File: src/rtl/cq_pkg.sv
// Shared definitions for the commit-queue tracker and the tag-routing decoder.
//   TAG_W        tag width (8-bit, wrapping)
//   CQ_SIZE      default queue depth
//   IDX_W        width of a slot index / occupancy value (covers depth 1..16)
//   tag_t        tag type
//   onehot_index index of the lowest set bit of a one-hot slot vector
package cq_pkg;

  localparam int TAG_W   = 8;
  localparam int CQ_SIZE = 4;
  localparam int IDX_W   = 5;
  localparam int MAX_SLOTS = 16;

  typedef logic [TAG_W-1:0] tag_t;

  // Lowest set bit wins, so a malformed multi-hot vector still flushes
  // from the oldest flagged slot. An all-zero vector returns 0; callers
  // must qualify with a reduction-OR.
  function automatic logic [IDX_W-1:0] onehot_index(input logic [MAX_SLOTS-1:0] vec);
    logic [IDX_W-1:0] idx;
    idx = '0;
    for (int i = MAX_SLOTS - 1; i >= 0; i--) begin
      if (vec[i]) idx = IDX_W'(i);
    end
    return idx;
  endfunction

endpackage

File: src/rtl/cq_slot_vector.sv
// Per-slot done bits of the commit queue, slot 0 = oldest.
//   clk, rst     clock / asynchronous active-high reset
//   set_i        completion vector (OR of all take vectors)
//   cnt_i        current occupancy; sets at or above it are ignored
//   shift_i      retire: shift toward slot 0, top slot cleared
//   cnt_next_i   occupancy after this cycle; bits at or above it are cleared
//   done_o       registered done bits
module cq_slot_vector
  import cq_pkg::*;
#(
  parameter int SIZE = CQ_SIZE
) (
  input  logic             clk,
  input  logic             rst,
  input  logic [SIZE-1:0]  set_i,
  input  logic [IDX_W-1:0] cnt_i,
  input  logic             shift_i,
  input  logic [IDX_W-1:0] cnt_next_i,
  output logic [SIZE-1:0]  done_o
);

  logic [SIZE-1:0] done_q;
  logic [SIZE-1:0] done_d;

  // Completions merge before the retire shift, so a take on slot i lands at
  // i-1 and a take on slot 0 is dropped with the retiring op. Masking with
  // the next occupancy clears killed slots and keeps every unoccupied bit at
  // 0, which means a freshly allocated slot always starts not-done.
  always_comb begin
    done_d = done_q;
    for (int i = 0; i < SIZE; i++) begin
      if (set_i[i] && (IDX_W'(i) < cnt_i)) done_d[i] = 1'b1;
    end
    if (shift_i) done_d = done_d >> 1;
    for (int i = 0; i < SIZE; i++) begin
      if (IDX_W'(i) >= cnt_next_i) done_d[i] = 1'b0;
    end
  end

  always_ff @(posedge clk or posedge rst) begin
    if (rst) done_q <= '0;
    else     done_q <= done_d;
  end

  assign done_o = done_q;

endmodule

File: src/rtl/cq_completion_tracker.sv
// In-order commit queue tracker. Hands out sequential 8-bit tags, records
// completions, retires in order and advances newBase, flushes on kill.
//   clk, reset            clock / asynchronous active-high reset
//   allocValid/Ready/Tag  dispatch handshake; tag = newBase+1+count
//   takeA..takeD          one-hot completion vectors, bit 0 = oldest slot
//   kill, execEventSignal one-hot flush point, qualified by the event
//   newBase               tag of the last retired op
//   retireValid/Ready/Tag commit handshake; tag = newBase+1
//   count                 occupied slots
module cq_completion_tracker
  import cq_pkg::*;
#(
  parameter int SIZE = CQ_SIZE
) (
  input  logic                       clk,
  input  logic                       reset,
  input  logic                       allocValid,
  output logic                       allocReady,
  output logic [TAG_W-1:0]           allocTag,
  input  logic [SIZE-1:0]            takeA,
  input  logic [SIZE-1:0]            takeB,
  input  logic [SIZE-1:0]            takeC,
  input  logic [SIZE-1:0]            takeD,
  input  logic [SIZE-1:0]            kill,
  input  logic                       execEventSignal,
  output logic [TAG_W-1:0]           newBase,
  output logic                       retireValid,
  input  logic                       retireReady,
  output logic [TAG_W-1:0]           retireTag,
  output logic [$clog2(SIZE+1)-1:0]  count
);

  localparam int CW = $clog2(SIZE + 1);

  tag_t            newBase_q, newBase_d;
  logic [CW-1:0]   count_q, count_d;
  logic [SIZE-1:0] done;
  logic [SIZE-1:0] take_any;
  logic            kill_act;
  logic [IDX_W-1:0] kill_j;
  logic            alloc_fire, ret_fire;
  logic [IDX_W-1:0] cnt_ext, cnt_after_ret, clr_from, cnt_next;

  assign take_any = takeA | takeB | takeC | takeD;
  assign kill_act = execEventSignal & (|kill);
  assign kill_j   = onehot_index(MAX_SLOTS'(kill));
  assign cnt_ext  = IDX_W'(count_q);

  // A flush at slot 0 takes the head with it, so it must not retire.
  assign retireValid = (count_q != '0) & done[0] & ~(kill_act & (kill_j == '0));
  assign retireTag   = newBase_q + 8'd1;
  assign ret_fire    = retireValid & retireReady;

  // Full stays full even if the head retires this cycle.
  assign allocReady = (count_q < CW'(SIZE)) & ~kill_act;
  assign allocTag   = newBase_q + 8'd1 + TAG_W'(count_q);
  assign alloc_fire = allocValid & allocReady;

  // The kill index is relative to the pre-retire slots; when the head
  // retires in the same cycle everything moves down one, so the cut does too.
  // ret_fire is 0 whenever kill_j is 0, so clr_from cannot underflow.
  always_comb begin
    cnt_after_ret = cnt_ext - IDX_W'(ret_fire);
    clr_from      = kill_j - IDX_W'(ret_fire);
    cnt_next      = cnt_after_ret + IDX_W'(alloc_fire);
    if (kill_act && (clr_from < cnt_after_ret)) cnt_next = clr_from;
    count_d   = CW'(cnt_next);
    newBase_d = newBase_q + TAG_W'(ret_fire);
  end

  always_ff @(posedge clk or posedge reset) begin
    if (reset) begin
      newBase_q <= '0;
      count_q   <= '0;
    end else begin
      newBase_q <= newBase_d;
      count_q   <= count_d;
    end
  end

  cq_slot_vector #(.SIZE(SIZE)) u_slots (
    .clk        (clk),
    .rst        (reset),
    .set_i      (take_any),
    .cnt_i      (cnt_ext),
    .shift_i    (ret_fire),
    .cnt_next_i (cnt_next),
    .done_o     (done)
  );

  assign newBase = newBase_q;
  assign count   = count_q;

endmodule
File: config.mk
export PLATFORM = ihp-sg13g2
export DESIGN_NAME = cq_completion_tracker
export DESIGN_NICKNAME = d
export VERILOG_FILES = /design/src/rtl/cq_pkg.sv /design/src/rtl/cq_slot_vector.sv /design/src/rtl/cq_completion_tracker.sv
export SDC_FILE = /design/constraint.sdc
export NUM_CORES = 1
export LEC_CHECK = 0
export BUFFER_PORTS_ARGS = -buffer_cell sg13g2_buf_2
export CAP_MARGIN = 15
export CORE_UTILIZATION = 42
export CTS_CLUSTER_DIAMETER = 150
export DETAILED_ROUTE_END_ITERATION = 10
export PLACE_DENSITY = 0.69
export SETUP_SLACK_MARGIN = 0.3
export SLEW_MARGIN = 30
export SYNTH_ARGS = -nofsm -noshare
export SYNTH_HDL_FRONTEND = slang
export SYNTH_HIERARCHICAL = 1
export SYNTH_SLANG_ARGS = --single-unit
File: constraint.sdc
create_clock -name clk -period 3.1 [get_ports clk]
set_input_delay 0.31 -clock clk [delete_from_list [all_inputs] [get_ports clk]]
set_output_delay 0.31 -clock clk [all_outputs]
set_load 0.01 [all_outputs]
# Yosys cells after proc, flatten, opt, wreduce, memory -nomap -nowiden
# Index checks and enable logic that the tools add are counted.
op_classes:
  n_addsub: 6
  n_mul: 0
  div: 0
  order_cmp: 10
  eq_ne: 0
  n_shift: 0
  n_mux: 14
  bitwise: 12
  n_reduce_logical: 9
ops:
  columns: ["op", "n"]
  rows:
  - ["two-way mux 5 bit", 4]
  - ["bitwise OR 4 bit", 3]
  - ["greater-or-equal comparator 1 x 5 -> 1 bit (first input constant)", 2]
  - ["greater-or-equal comparator 2 x 5 -> 1 bit (first input constant)", 2]
  - ["adder 8 x 1 -> 8 bit", 1]
  - ["adder 8 x 1 -> 8 bit (second input constant)", 1]
  - ["adder 8 x 3 -> 8 bit", 1]
  - ["two-way mux 1 bit", 8]
  - ["AND 1 bit", 7]
  - ["< comparator 1 x 3 -> 1 bit (first input constant)", 2]
  - ["< comparator 2 x 3 -> 1 bit (first input constant)", 2]
  - ["nonzero test 3 bit", 2]
  - ["adder 4 x 2 -> 5 bit", 1]
  - ["logical AND 1 bit", 5]
  - ["logical NOT 5 bit", 1]
  - ["< comparator 5 bit", 1]
  - ["subtractor 5 x 1 -> 5 bit", 1]
  - ["two-way mux 4 bit", 1]
  - ["OR reduction 4 bit", 1]
  - ["subtractor 3 x 1 -> 4 bit", 1]
  - ["< comparator 3 bit (second input constant)", 1]
  - ["two-way mux 2 bit", 1]
  - ["inverter 1 bit", 2]
totals:
  reg_bits: 15
  latch_bits: 0
  mem_bits_rw: 0
  romBits: 0
  inputBits: 25
  out_inout_bits: 29
  word_cells: 55
  n_memories: 0

# Longest topological paths before layout
# Gate-level depths: netlist of the first run.
depth:
  depth_word: 15
  depth_mapped: 10
  depth_no_buf: 9

# By module
# The synthesis of the first run kept the hierarchy.
modules_own_cells:
  columns: ["module", "instances", "cells_each", "area_per_inst_um2", "seq_area_each_um2"]
  rows:
  - ["cq_completion_tracker", 1, 131, 1919.6, 538.9]
  - ["cq_slot_vector", 1, 25, 411.9, 196.0]

# Least setup slack after synthesis of the first run
# OpenSTA, ideal clock, no wires.
synth_timing:
  path_kind: "input-to-reg"
  from: "input port kill[0]"
  to: "register u_slots.done_q[0] (netlist: u_slots/done_o[0])"
  setup_time_ps: 137
  arrival_ps: 1365
  required_ps: 2963
  slack_ps: 1598
  cell_stages: 9
  n_path_buf: 0
  cell_sequence: "or4_1 -> a21oi_2 -> nand2_2 -> mux2_1 -> xnor2_1 -> mux2_1 -> nor4_1 -> nor2b_1 -> a221oi_1"
synth_between:
  elab_cells_between_ends: 21
  cone_classes: "add/sub: 3; order compare: 2; mux: 4; bitwise: 8; reduce/logical: 4"
synth_rtl:
  columns: ["item", "line", "text"]
  rows:
  - ["start, declared", "cq_completion_tracker.sv:24", "input logic [SIZE-1:0] kill,"]
  - ["OR reduction 4 bit (*)", "cq_completion_tracker.sv:45", "assign kill_act = execEventSignal & (|kill);"]
  - ["AND 1 bit (*)", "cq_completion_tracker.sv:45", null]
  - ["inverter 1 bit (*)", "cq_completion_tracker.sv:55", "assign allocReady = (count_q < CW'(SIZE)) & ~kill_act;"]
  - ["AND 1 bit (*)", "cq_completion_tracker.sv:55", null]
  - ["via allocReady", "cq_completion_tracker.sv:18", "output logic allocReady,"]
  - ["AND 1 bit (*)", "cq_completion_tracker.sv:57", "assign alloc_fire = allocValid & allocReady;"]
  - ["adder 4 x 2 -> 5 bit (*)", "cq_completion_tracker.sv:65", "cnt_next = cnt_after_ret + IDX_W'(alloc_fire);"]
  - ["two-way mux 5 bit (*)", "cq_completion_tracker.sv:66", "if (kill_act && (clr_from < cnt_after_ret)) cnt_next = clr_from;"]
  - ["via cnt_next[1]", "cq_completion_tracker.sv:42", "logic [IDX_W-1:0] cnt_ext, cnt_after_ret, clr_from, cnt_next;"]
  - ["greater-or-equal comparator 1 x 5 -> 1 bit (*)", "cq_slot_vector.sv:36", "if (IDX_W'(i) >= cnt_next_i) done_d[i] = 1'b0;"]
  - ["nonzero test 3 bit (no source line) or two-way mux 1 bit (tied branches)", null, null]
  - ["end signal, assigned", "cq_slot_vector.sv:42", "else done_q <= done_d;"]
  - ["end, declared", "cq_slot_vector.sv:22", "logic [SIZE-1:0] done_q;"]
# The timed path passes the listed nets; every way through them passes the cells marked *.
# A chain may end at the register's enable or synchronous reset.

# Final worst setup path of the first run
layout_timing:
  from: "register count_q[2] (netlist: count[2])"
  to: "output port allocTag[7]"
layout_between:
  elab_chain_cells: 1
layout_lines:
  columns: ["item", "line", "text"]
  rows:
  - ["start, declared", "cq_completion_tracker.sv:36", "logic [CW-1:0] count_q, count_d;"]
  - ["start signal, assigned", "cq_completion_tracker.sv:77", "count_q <= count_d;"]
  - ["adder 8 x 3 -> 8 bit", "cq_completion_tracker.sv:56", "assign allocTag = newBase_q + 8'd1 + TAG_W'(count_q);"]
  - ["end, declared", "cq_completion_tracker.sv:19", "output logic [TAG_W-1:0] allocTag,"]
# No other way between the ends.

==> results of run 1 <==
[worst min path at each step]
stage                           start           endpoint  slack (ns)  cells after the start
floorplan           u_slots/done_o[3]  u_slots/done_o[3]        0.27                      2
global placement    u_slots/done_o[3]  u_slots/done_o[3]        0.30                      2
detailed placement  u_slots/done_o[1]  u_slots/done_o[0]        0.31                      2
CTS                 u_slots/done_o[1]  u_slots/done_o[0]        0.32                      2
global route        u_slots/done_o[1]  u_slots/done_o[0]        0.34                      2
finish              u_slots/done_o[1]  u_slots/done_o[0]        0.32                      2
[kinds of logic after synthesis]
logic type	after synthesis
AOI/OAI and AO/OA	23
other	1
buffers and inverters	15
xor gates and xnor gates	28
muxes	3
and+or+nand+nor	71
DFF	15
[worst max-delay path, stage by stage, from the launching register on]
cell and delay, ns:
sg13g2_dfrbpq_1 0.26, sg13g2_buf_1 0.22, sg13g2_a221oi_1 0.12, sg13g2_or4_1 0.21, sg13g2_nand2b_2 0.06, sg13g2_nand4_1 0.17
sg13g2_xnor2_1 0.13, sg13g2_buf_2 0.11
[area by class of cell]
class	count	area, um^2
fill	328	2430
multi-input combinational	125	1410
sequential	15	735
timing repair buffer	63	553
clock buffer	5	72.6
tie	8	58.1
inverter	7	38.1
clock inverter	1	5.44
[sequential cells by signal, indices dropped and copies added, names as in the netlist]
register        count
newBase             8
count               3
u_slots/done_o      4
[cells in the final DEF, fill, tap and decap left out, types with 8 or more instances in the layout]
master and n:
sg13g2_buf_2 53, sg13g2_xnor2_1 23, sg13g2_nand2_1 17, sg13g2_dfrbpq_1 15, sg13g2_buf_1 10, sg13g2_inv_1 8
sg13g2_tielo 8
[stage by stage]
step / utilization / worst slack [ns] / total power [uW]
CTS: 0.542 / 1.30 / 1160
finish: 0.542 / 1.31 / 1150
detailed placement: 0.527 / 1.44 / 1050
global placement: 0.527 / 1.47 / 1030
floorplan: - / 1.60 / 846
global route: 0.542 / 1.17 / 1240
[metal layers]
layer   track usage  share of wire
Metal2        0.187           0.57
Metal3       0.0826           0.40
Metal4     0.000404          0.031
Metal5            0              0
[report_power, final]
group	internal, uW	switching [uW]
clock network	59.9	46.2
logic	296	318
registers	367	59.2
total	723	423
==> impl_metrics.xml, run 1 <==
<?xml version="1.0" encoding="UTF-8"?>
<metrics>
  <group name="final_layout">
    <metric name="area_growth_syn_to_layout" unit="%">23.3</metric>
    <metric name="final-instance-count-excl-fill" unit="">224</metric>
    <metric name="final_area" unit="um^2">2880</metric>
    <metric name="antenna_cells" unit="">0</metric>
    <metric name="final_net_count" unit="">250</metric>
    <metric name="fraction_of_final_layout_cells_sized_beyond_drive_strength_1" unit="">0.295</metric>
  </group>
  <group name="sta">
    <metric name="totalNegativeSetupSlack" unit="ns">0</metric>
    <metric name="final_skew" unit="ns">0.00209</metric>
    <metric name="timing.slew.headroom" unit="">0.907</metric>
    <metric name="whs" unit="ns">0.316</metric>
    <metric name="final_min_period_over_clock_period" unit="">0.577</metric>
    <metric name="finalCriticalPeriod" unit="ns">1.79</metric>
    <metric name="final_hold_viols" unit="">0</metric>
    <metric name="finalSetupViolCount" unit="">0</metric>
    <metric name="setup_repair_after_global_routing_missed_its_margin" unit="">false</metric>
    <metric name="drv_fanout" unit="">0</metric>
    <metric name="timing_max_transition_violations_final" unit="">0</metric>
    <metric name="worst-slew-pin-transition" unit="ns">0.234</metric>
    <metric name="max_freq" unit="MHz">559</metric>
  </group>
  <group name="power_and_ir_drop">
    <metric name="powerDensity" unit="nW/um^2">399</metric>
    <metric name="total_leakage_power" unit="uW">0.162</metric>
    <metric name="irDropWorstVdd" unit="V">0.00289</metric>
  </group>
  <group name="detailed_routing">
    <metric name="routed_wire_length_per_instance" unit="um">23.6</metric>
    <metric name="routed_wl" unit="um">5290</metric>
    <metric name="wirelength_metal2" unit="um">3030</metric>
    <metric name="metal3_wirelength" unit="um">2100</metric>
    <metric name="detailroute.via_count" unit="">1302</metric>
    <metric name="wl_metal4" unit="um">163</metric>
    <metric name="drt_pre_antenna_iters" unit="">4</metric>
    <metric name="avgViaCountPerCell" unit="">5.81</metric>
    <metric name="drt_iter0_drc" unit="">84</metric>
    <metric name="detail_route.drc_violations" unit="">0</metric>
    <metric name="drtAntennaViolNets" unit="">0</metric>
  </group>
  <group name="floorplan">
    <metric name="taps" unit="">0</metric>
    <metric name="die_h" unit="um">110</metric>
    <metric name="die-area" unit="um^2">12000</metric>
    <metric name="std_cell_rows" unit="">19</metric>
    <metric name="die_w" unit="um">110</metric>
    <metric name="io_pins" unit="">54</metric>
    <metric name="start_util" unit="">0.439</metric>
    <metric name="design.core.area" unit="um^2">5310</metric>
  </group>
  <group name="logic_synthesis">
    <metric name="synth.top_cells.by_area" unit="">sg13g2_dfrbpq_1 (32%), sg13g2_xnor2_1 (14%), sg13g2_nand2_1 (5.3%)</metric>
    <metric name="synth_flop_cell" unit="">sg13g2_dfrbpq_1</metric>
    <metric name="synth_largest_type_area_fraction" unit="">0.315</metric>
    <metric name="library_cell_with_the_highest_instance_count_after_synthesis" unit="">sg13g2_xnor2_1</metric>
    <metric name="synth-seq-area-share" unit="">0.315</metric>
    <metric name="syn_inst" unit="">156</metric>
    <metric name="synth_area_per_cell" unit="um^2">14.9</metric>
    <metric name="synth_largest_area_cell" unit="">sg13g2_dfrbpq_1</metric>
    <metric name="synth_warnings" unit="">4</metric>
    <metric name="synthTopCellsByCount" unit="">sg13g2_xnor2_1 (23), sg13g2_nand2_1 (17), sg13g2_dfrbpq_1 (15)</metric>
    <metric name="combinational_family_with_the_most_area_after_synthesis" unit="">simple AND/OR/NAND/NOR gates</metric>
    <metric name="synth.lib_cells_used.distinct" unit="">34</metric>
    <metric name="area_fraction_in_compound_gates_after_synthesis" unit="">0.110</metric>
    <metric name="synth_mux_area_frac" unit="">0.0233</metric>
    <metric name="netlist_area" unit="um^2">2330</metric>
    <metric name="postSynthRegisterBits" unit="">15</metric>
    <metric name="synthSimpleGateAreaFrac" unit="">0.299</metric>
    <metric name="synth_xor_xnor_area_share" unit="">0.174</metric>
  </group>
  <group name="worst_hold_path">
    <metric name="hold_path.class" unit="">flop to flop</metric>
  </group>
  <group name="setup_path">
    <metric name="regToRegSetupSlack" unit="ns">1.44</metric>
    <metric name="r2r.worst_path.cells" unit="">10</metric>
    <metric name="timing.critical_path.from" unit="">count[2]</metric>
    <metric name="capturing_element_of_the_worst_setup_path" unit="">allocTag[7]</metric>
    <metric name="crit_path_max_fanout" unit="">8</metric>
    <metric name="critical_path.reg2reg.startpoint" unit="">count[0]</metric>
    <metric name="worst_setup_path_end_kind" unit="">output port</metric>
    <metric name="timing.setup.critical_path_class" unit="">flop to output port</metric>
    <metric name="cp_data_arrival_time" unit="ns">1.48</metric>
    <metric name="startpoint_type" unit="">flop</metric>
    <metric name="capturing_point_of_the_worst_reg2reg_path" unit="">u_slots/done_o[2]</metric>
    <metric name="critPathRequiredTime" unit="ns">2.79</metric>
  </group>
  <group name="global_route">
    <metric name="grt-ovfl-total" unit="">0</metric>
    <metric name="grt_start_max_net_pins" unit="">9</metric>
    <metric name="number_of_global_route_vias_before_repair" unit="">1276</metric>
    <metric name="wire_length_of_the_first_global_routing_pass" unit="um">8370</metric>
    <metric name="antenna_violations_before_repair" unit="">0</metric>
    <metric name="gr-usage-all-layers" unit="">0.0638</metric>
  </group>
  <group name="place">
    <metric name="place.detailed.instances" unit="">218</metric>
    <metric name="post_dp_cell_area" unit="um^2">2800</metric>
    <metric name="detailed_place_hpwl" unit="um">4340</metric>
    <metric name="globalplace.congestion" unit="">0.556</metric>
    <metric name="buffer_ports.inserted" unit="">53</metric>
  </group>
  <group name="clocking">
    <metric name="depth_of_the_cts_h_tree" unit="">2</metric>
    <metric name="cts-buffers-inserted" unit="">5</metric>
    <metric name="cts_repair_resize_count" unit="">0</metric>
    <metric name="cts_setup_buffers" unit="">0</metric>
    <metric name="ctsLongestPathBuffers" unit="">2</metric>
    <metric name="cts.sink_count" unit="">15</metric>
    <metric name="tritoncts" unit="">built</metric>
    <metric name="insertion_delay" unit="ns">0.18</metric>
    <metric name="cts_root_buf" unit="">sg13g2_buf_4</metric>
    <metric name="cts_hold_repair.buffers" unit="">0</metric>
    <metric name="cts.clk_slew.worst_paths" unit="ns">0.04</metric>
  </group>
  <group name="run">
    <metric name="max-cap-violations" unit="">0</metric>
  </group>
  <group name="run_status">
    <metric name="status" unit="">completed</metric>
  </group>
</metrics>
Note: power is estimated with default switching activity, not from simulation.
==> run 2, diff against run 1 <==
Settings changed: PLACE_DENSITY 0.69 to 0.71.
Clock period 3.1 ns to 1.46 ns, I/O delays scaled along.
==> impl_metrics.xml, run 2 (synthesized netlist as in run 1, its figures left out) <==
<?xml version="1.0" encoding="UTF-8"?>
<metrics>
  <group name="power_and_ir_drop">
    <metric name="p_sw" unit="uW">992</metric>
    <metric name="total_leakage_power" unit="uW">0.146</metric>
    <metric name="power.combinational.fraction" unit="">0.608</metric>
    <metric name="seqPwrFrac" unit="">0.311</metric>
    <metric name="power_report.internal_total" unit="uW">1890</metric>
    <metric name="switching_share" unit="">0.345</metric>
    <metric name="powerDensity" unit="nW/um^2">868</metric>
    <metric name="clock_power_share" unit="">0.081</metric>
    <metric name="irDropWorstVdd" unit="V">0.00360</metric>
  </group>
  <group name="run">
    <metric name="max-cap-violations" unit="">0</metric>
  </group>
  <group name="clocking">
    <metric name="ctsLongestPathBuffers" unit="">2</metric>
    <metric name="cts_root_buf" unit="">sg13g2_buf_4</metric>
    <metric name="tritoncts" unit="">built</metric>
    <metric name="depth_of_the_cts_h_tree" unit="">2</metric>
    <metric name="cts.sink_count" unit="">15</metric>
    <metric name="cts.clk_slew.worst_paths" unit="ns">0.04</metric>
    <metric name="cts-buffers-inserted" unit="">5</metric>
    <metric name="insertion_delay" unit="ns">0.18</metric>
  </group>
  <group name="global_route">
    <metric name="antenna_violations_before_repair" unit="">0</metric>
    <metric name="grt_start_max_net_pins" unit="">9</metric>
    <metric name="grt_use_metal4" unit="">0</metric>
    <metric name="grt-ovfl-total" unit="">0</metric>
    <metric name="number_of_global_route_vias_before_repair" unit="">1354</metric>
    <metric name="gr-usage-all-layers" unit="">0.0627</metric>
    <metric name="grt_use_metal3" unit="">0.0870</metric>
    <metric name="wire_length_of_the_first_global_routing_pass" unit="um">8360</metric>
    <metric name="global_route.usage.metal2" unit="">0.176</metric>
    <metric name="grt-busiest-layer" unit="">Metal2</metric>
  </group>
  <group name="sta">
    <metric name="worst-slew-pin-transition" unit="ns">0.204</metric>
    <metric name="drv_fanout" unit="">0</metric>
    <metric name="final_min_period_over_clock_period" unit="">0.965</metric>
    <metric name="finalSetupViolCount" unit="">0</metric>
    <metric name="timing.slew.headroom" unit="">0.919</metric>
    <metric name="postLayoutSetupSlackWorst" unit="ns">0.0505</metric>
    <metric name="final_hold_viols" unit="">0</metric>
    <metric name="timing_max_transition_violations_final" unit="">0</metric>
    <metric name="final_skew" unit="ns">0.00418</metric>
    <metric name="max_freq" unit="MHz">709</metric>
    <metric name="setup_repair_after_global_routing_missed_its_margin" unit="">true</metric>
    <metric name="finalCriticalPeriod" unit="ns">1.41</metric>
  </group>
  <group name="floorplan">
    <metric name="die-area" unit="um^2">12000</metric>
    <metric name="design.core.area" unit="um^2">5310</metric>
    <metric name="std_cell_rows" unit="">19</metric>
    <metric name="die_h" unit="um">110</metric>
    <metric name="taps" unit="">0</metric>
    <metric name="die_w" unit="um">110</metric>
    <metric name="start_util" unit="">0.439</metric>
    <metric name="io_pins" unit="">54</metric>
  </group>
  <group name="final_layout">
    <metric name="largest_register_ff_count" unit="">8</metric>
    <metric name="layout.cells.most_common_list" unit="">sg13g2_buf_2 (62), sg13g2_xnor2_1 (23), sg13g2_buf_1 (23)</metric>
    <metric name="fraction_of_final_layout_cells_sized_beyond_drive_strength_1" unit="">0.394</metric>
    <metric name="layout.core_utilization" unit="">0.624</metric>
    <metric name="num-fill-cells" unit="">298</metric>
    <metric name="antenna_cells" unit="">0</metric>
    <metric name="combined_area_of_the_multi_input_logic_cells" unit="um^2">1460</metric>
    <metric name="mostFrequentLayoutCell" unit="">sg13g2_buf_2</metric>
    <metric name="final_area" unit="um^2">3310</metric>
    <metric name="final_net_count" unit="">279</metric>
    <metric name="area_growth_syn_to_layout" unit="%">42.2</metric>
    <metric name="seq_area" unit="um^2">746</metric>
  </group>
  <group name="detailed_routing">
    <metric name="drtAntennaViolNets" unit="">0</metric>
    <metric name="avgViaCountPerCell" unit="">5.41</metric>
    <metric name="detailroute.via_count" unit="">1375</metric>
    <metric name="routed_wire_length_per_instance" unit="um">21.2</metric>
    <metric name="drt_iter0_drc" unit="">99</metric>
    <metric name="detail_route.drc_violations" unit="">0</metric>
    <metric name="drt_pre_antenna_iters" unit="">4</metric>
    <metric name="routed_wl" unit="um">5370</metric>
  </group>
  <group name="worst_hold_path">
    <metric name="hold_path.class" unit="">input pin to asynchronous set/reset pin</metric>
  </group>
  <group name="place">
    <metric name="globalplace.congestion" unit="">0.519</metric>
    <metric name="post_dp_cell_area" unit="um^2">2860</metric>
    <metric name="buffer_ports.inserted" unit="">53</metric>
    <metric name="detailed_place_hpwl" unit="um">4180</metric>
    <metric name="dpl_worst_slack" unit="ns">0.0129</metric>
  </group>
  <group name="setup_path">
    <metric name="startpoint_type" unit="">flop</metric>
    <metric name="crit_path_max_fanout" unit="">4</metric>
    <metric name="cp_data_arrival_time" unit="ns">1.45</metric>
    <metric name="worst_setup_path_end_kind" unit="">flop</metric>
    <metric name="timing.setup.critical_path_class" unit="">flop to flop</metric>
    <metric name="critPathRequiredTime" unit="ns">1.50</metric>
  </group>
  <group name="run_status">
    <metric name="status" unit="">completed</metric>
  </group>
</metrics>
[run 2: changes by cell type in the layout (fill, tap and decap cells not counted), sizes merged]
cell | previous run | this run
buf | 68 | 98
[run 2: timing repair]
item	in CTS	in global routing
hold buffers	0	0
setup buffers	19	5
pin swaps	10	6
setup endpoints to repair	15	16
gates resized for setup	28	3
[run 2: worst max-delay path: stages (launching register included)]
cell and delay (ns):
sg13g2_dfrbpq_2 0.20, sg13g2_buf_8 0.09, sg13g2_buf_8 0.07, sg13g2_nand3_1 0.04, sg13g2_o21ai_1 0.05, sg13g2_nand2b_1 0.11
sg13g2_a221oi_1 0.18, sg13g2_mux2_1 0.21, sg13g2_xnor2_1 0.10, sg13g2_nand2_1 0.07, sg13g2_and2_1 0.08, sg13g2_a221oi_1 0.07
[run 2: final timing paths]
check                                        from                end  slack (ns)  depth (start not counted)
worst max-delay path                     count[0]  u_slots/done_o[2]        0.05                         11
worst min-delay path                        reset  u_slots/done_o[0]        0.25                          2
worst max register to register           count[0]  u_slots/done_o[2]        0.05                         11
worst min register to register  u_slots/done_o[3]  u_slots/done_o[3]        0.31                          2
max in group asynchronous                   reset           count[1]        0.91                          3
min in group clk                         takeB[0]  u_slots/done_o[0]        0.30                          4
[run 2: routing by layer]
metal | vias up | wire length, um
Metal5 | - | 0
Metal4 | 0 | 257
Metal3 | 49 | 2170
Metal2 | 588 | 2950
Metal1 | 738 | -
[run 2: layout make-up]
cell class | instances | area share
multi-input combinational | 125 | 0.439
timing repair buffer | 92 | 0.281
sequential | 15 | 0.225
clock buffer | 6 | 0.0241
tie | 8 | 0.0175
inverter | 7 | 0.0115
clock inverter | 1 | 0.00164
[run 2: per-stage QoR]
stage                     hold slack (ns)  total power (uW)  setup TNS, ns  std cells
after CTS                           0.243              2840              0        249
after detailed placement            0.299              2260              0        223
after global routing                0.247              3090         -0.251        254
after global placement              0.299              2250              0        223
final                               0.245              2880              0        254
after floorplan                     0.275              1810              0        163
[run 2: power groups by stage]
stage / clock [uW] / sequential, uW / combinational [uW]
after global placement: 0 / 908 / 1350
after global routing: 264 / 912 / 1920
final: 234 / 894 / 1750
after CTS: 244 / 891 / 1710
after detailed placement: 0 / 913 / 1350
after floorplan: 0 / 915 / 899
==> run 3, diff against run 2 <==
Settings changed: ABC_AREA set to 1, PLACE_DENSITY 0.71 to 0.72.
==> impl_metrics.xml, run 3 <==
<?xml version="1.0" encoding="UTF-8"?>
<metrics>
  <group name="power_and_ir_drop">
    <metric name="clock_power_share" unit="">0.071</metric>
    <metric name="irDropWorstVdd" unit="V">0.0164</metric>
    <metric name="power_report.internal_total" unit="uW">2090</metric>
    <metric name="seqPwrFrac" unit="">0.271</metric>
    <metric name="total_leakage_power" unit="uW">0.130</metric>
    <metric name="power.combinational.fraction" unit="">0.658</metric>
    <metric name="powerDensity" unit="nW/um^2">970</metric>
    <metric name="switching_share" unit="">0.403</metric>
    <metric name="p_sw" unit="uW">1410</metric>
  </group>
  <group name="floorplan">
    <metric name="std_cell_rows" unit="">19</metric>
    <metric name="die_h" unit="um">109</metric>
    <metric name="die-area" unit="um^2">11800</metric>
    <metric name="taps" unit="">0</metric>
    <metric name="start_util" unit="">0.433</metric>
    <metric name="io_pins" unit="">54</metric>
    <metric name="die_w" unit="um">109</metric>
    <metric name="design.core.area" unit="um^2">5240</metric>
  </group>
  <group name="detailed_routing">
    <metric name="detail_route.drc_violations" unit="">0</metric>
    <metric name="drt_pre_antenna_iters" unit="">4</metric>
    <metric name="detailroute.via_count" unit="">1596</metric>
    <metric name="wirelength_metal2" unit="um">3760</metric>
    <metric name="routed_wl" unit="um">6290</metric>
    <metric name="avgViaCountPerCell" unit="">5.07</metric>
    <metric name="drtAntennaViolNets" unit="">0</metric>
    <metric name="drt_iter0_drc" unit="">161</metric>
    <metric name="metal3_wirelength" unit="um">2240</metric>
    <metric name="wl_metal4" unit="um">284</metric>
    <metric name="routed_wire_length_per_instance" unit="um">20.0</metric>
  </group>
  <group name="global_route">
    <metric name="grt_start_max_net_pins" unit="">8</metric>
    <metric name="gr-usage-all-layers" unit="">0.0626</metric>
    <metric name="wire_length_of_the_first_global_routing_pass" unit="um">8400</metric>
    <metric name="grt-ovfl-total" unit="">0</metric>
    <metric name="number_of_global_route_vias_before_repair" unit="">1495</metric>
    <metric name="antenna_violations_before_repair" unit="">0</metric>
  </group>
  <group name="clocking">
    <metric name="depth_of_the_cts_h_tree" unit="">2</metric>
    <metric name="cts_root_buf" unit="">sg13g2_buf_4</metric>
    <metric name="tritoncts" unit="">built</metric>
    <metric name="cts.sink_count" unit="">15</metric>
    <metric name="insertion_delay" unit="ns">0.19</metric>
    <metric name="cts.clk_slew.worst_paths" unit="ns">0.04</metric>
    <metric name="ctsLongestPathBuffers" unit="">2</metric>
    <metric name="cts-buffers-inserted" unit="">5</metric>
    <metric name="cts_hold_repair.buffers" unit="">0</metric>
  </group>
  <group name="sta">
    <metric name="finalSetupViolCount" unit="">5</metric>
    <metric name="finalCriticalPeriod" unit="ns">1.49</metric>
    <metric name="final_min_period_over_clock_period" unit="">1.02</metric>
    <metric name="setup_repair_after_global_routing_missed_its_margin" unit="">true</metric>
    <metric name="timing.slew.headroom" unit="">0.922</metric>
    <metric name="drv_fanout" unit="">0</metric>
    <metric name="timing_max_transition_violations_final" unit="">0</metric>
    <metric name="worst-slew-pin-transition" unit="ns">0.196</metric>
    <metric name="final_skew" unit="ns">0.00571</metric>
    <metric name="final_hold_viols" unit="">0</metric>
    <metric name="whs" unit="ns">0.252</metric>
    <metric name="max_freq" unit="MHz">669</metric>
    <metric name="postLayoutSetupSlackWorst" unit="ns">-0.0340</metric>
  </group>
  <group name="logic_synthesis">
    <metric name="synth.top_cells.by_area" unit="">sg13g2_dfrbpq_1 (32%), sg13g2_xnor2_1 (11%), sg13g2_nand2_1 (10%)</metric>
    <metric name="area_fraction_in_compound_gates_after_synthesis" unit="">0.0536</metric>
    <metric name="postSynthRegisterBits" unit="">15</metric>
    <metric name="synthSimpleGateAreaFrac" unit="">0.386</metric>
    <metric name="synth_mux_area_frac" unit="">0</metric>
    <metric name="library_cell_with_the_highest_instance_count_after_synthesis" unit="">sg13g2_nand2_1</metric>
    <metric name="syn_inst" unit="">179</metric>
    <metric name="synth_largest_type_area_fraction" unit="">0.324</metric>
    <metric name="synth.lib_cells_used.distinct" unit="">22</metric>
    <metric name="synth_flop_cell" unit="">sg13g2_dfrbpq_1</metric>
    <metric name="synth_xor_xnor_area_share" unit="">0.141</metric>
    <metric name="synth_largest_area_cell" unit="">sg13g2_dfrbpq_1</metric>
    <metric name="synth_warnings" unit="">4</metric>
    <metric name="synth_area_per_cell" unit="um^2">12.7</metric>
    <metric name="netlist_area" unit="um^2">2270</metric>
    <metric name="combinational_family_with_the_most_area_after_synthesis" unit="">simple AND/OR/NAND/NOR gates</metric>
    <metric name="synth-seq-area-share" unit="">0.324</metric>
    <metric name="synthTopCellsByCount" unit="">sg13g2_nand2_1 (32), sg13g2_inv_1 (29), sg13g2_nor2_1 (19)</metric>
  </group>
  <group name="final_layout">
    <metric name="layout.core_utilization" unit="">0.689</metric>
    <metric name="largest_register_ff_count" unit="">8</metric>
    <metric name="layout.cells.most_common_list" unit="">sg13g2_buf_2 (63), sg13g2_buf_1 (58), sg13g2_inv_1 (23)</metric>
    <metric name="area_growth_syn_to_layout" unit="%">59.2</metric>
    <metric name="fraction_of_final_layout_cells_sized_beyond_drive_strength_1" unit="">0.425</metric>
    <metric name="mostFrequentLayoutCell" unit="">sg13g2_buf_2</metric>
    <metric name="antenna_cells" unit="">0</metric>
    <metric name="final_net_count" unit="">339</metric>
  </group>
  <group name="setup_path">
    <metric name="critical_path.reg2reg.startpoint" unit="">u_slots/done_o[0]</metric>
    <metric name="slowest_delay" unit="ns">0.23</metric>
    <metric name="crit_path_cell_trace" unit="">xnor2_1 &gt; buf_1 &gt; buf_1 &gt; buf_1 &gt; buf_1 &gt; buf_1 &gt; buf_1 &gt; buf_1 &gt; buf_1 &gt; buf_1 &gt; inv_1 &gt; buf_2</metric>
    <metric name="regToRegSetupSlack" unit="ns">-0.02</metric>
    <metric name="critical_path_buf_inv_count" unit="">11</metric>
    <metric name="r2r.worst_path.cells" unit="">14</metric>
    <metric name="startpoint_type" unit="">flop</metric>
    <metric name="worst_setup_path_end_kind" unit="">output port</metric>
    <metric name="capturing_point_of_the_worst_reg2reg_path" unit="">u_slots/done_o[0]</metric>
    <metric name="timing.setup.critical_path_class" unit="">flop to output port</metric>
    <metric name="worst_path_most_repeated_cell" unit="">sg13g2_buf_1</metric>
    <metric name="critPathRequiredTime" unit="ns">1.31</metric>
    <metric name="cp_data_arrival_time" unit="ns">1.35</metric>
    <metric name="crit_path_max_fanout" unit="">7</metric>
    <metric name="cell_family_with_the_largest_share_of_critical_path_delay" unit="">buffers and inverters</metric>
    <metric name="timing.critical_path.slowest_stage_cell" unit="">sg13g2_dfrbpq_2</metric>
  </group>
  <group name="place">
    <metric name="buffer_ports.inserted" unit="">53</metric>
    <metric name="globalplace.congestion" unit="">0.514</metric>
    <metric name="detailed_place_hpwl" unit="um">4020</metric>
  </group>
  <group name="run_status">
    <metric name="status" unit="">finished with violations</metric>
    <metric name="failed_checks" unit="">negative setup slack</metric>
  </group>
  <group name="run">
    <metric name="max-cap-violations" unit="">0</metric>
  </group>
  <group name="worst_hold_path">
    <metric name="hold_path.class" unit="">input pin to asynchronous set/reset pin</metric>
  </group>
</metrics>
==> run 3: cell count changes in the layout (fill, tap and decap cells not counted), sizes merged, moves of 4 or more <==
cell    delta
buf       +34
inv       +22
nand2     +20
nor2      +18
nand3     +11
xnor2      -6
a221oi     -5
and2       -4
o21ai      -4
==> run 3: cell families after synthesis <==
group           after synthesis
flops                        15
buf+inv                      31
compound gates               11
other cells                   1
xor+xnor                     22
simple gates                 99
==> run 3: worst max-delay path by stage <==
stage	startpoint	end	slack [ns]	depth (start not counted)
6_report	newBase[0]	retireTag[1]	-0.03	12
5_1_grt	newBase[0]	retireTag[1]	-0.16	12
4_1_cts	newBase[0]	allocTag[6]	0.02	9
3_5_place_dp	kill[0]	u_slots/done_o[2]	-0.002	14
3_3_place_gp	kill[0]	u_slots/done_o[2]	0.04	14
2_1_floorplan	count[2]	u_slots/done_o[2]	0.05	14
==> run 3: per-layer routing <==
| layer | vias up | track usage | share of wire |
|---|---|---|---|
| Metal1 | 836 | - | - |
| Metal2 | 710 | 0.172 | 0.60 |
| Metal3 | 50 | 0.0901 | 0.36 |
| Metal4 | 0 | 0 | 0.045 |
| Metal5 | - | 0 | 0 |
==> run 3: per-stage QoR <==
stage	power (uW)	instances	setup slack [ns]	instance area, um^2	setup TNS, ns
after CTS	2970	283	0.0216	3190	0
after detailed placement	2510	244	-0.00195	2830	-0.00195
after global routing	3760	315	-0.160	3610	-0.897
after floorplan	1950	184	0.0525	2340	0
final	3510	315	-0.0340	3610	-0.104
after global placement	2490	244	0.0391	2830	0
==> run 3: timing repair <==
action,4_1_cts,5_1_grt
pin swaps,21,31
setup buffers,31,32
endpoints found under the setup margin,19,21
resized for setup,11,41
==> run 3: power groups by stage <==
stage	Sequential [uW]	Combinational [uW]	Clock [uW]
detailed placement	952	1560	0
finish	948	2310	250
floorplan	944	1000	0
global route	961	2520	275
CTS	936	1780	254
global placement	950	1540	0
==> run 3: area by class of cell <==
type | count | area (um^2)
sequential | 15 | 748
inverter | 29 | 171
timing repair buffer | 125 | 1130
fill | 262 | 1630
clock inverter | 1 | 5.44
tie | 6 | 43.5
multi-input combinational | 132 | 1430
clock buffer | 7 | 87.1
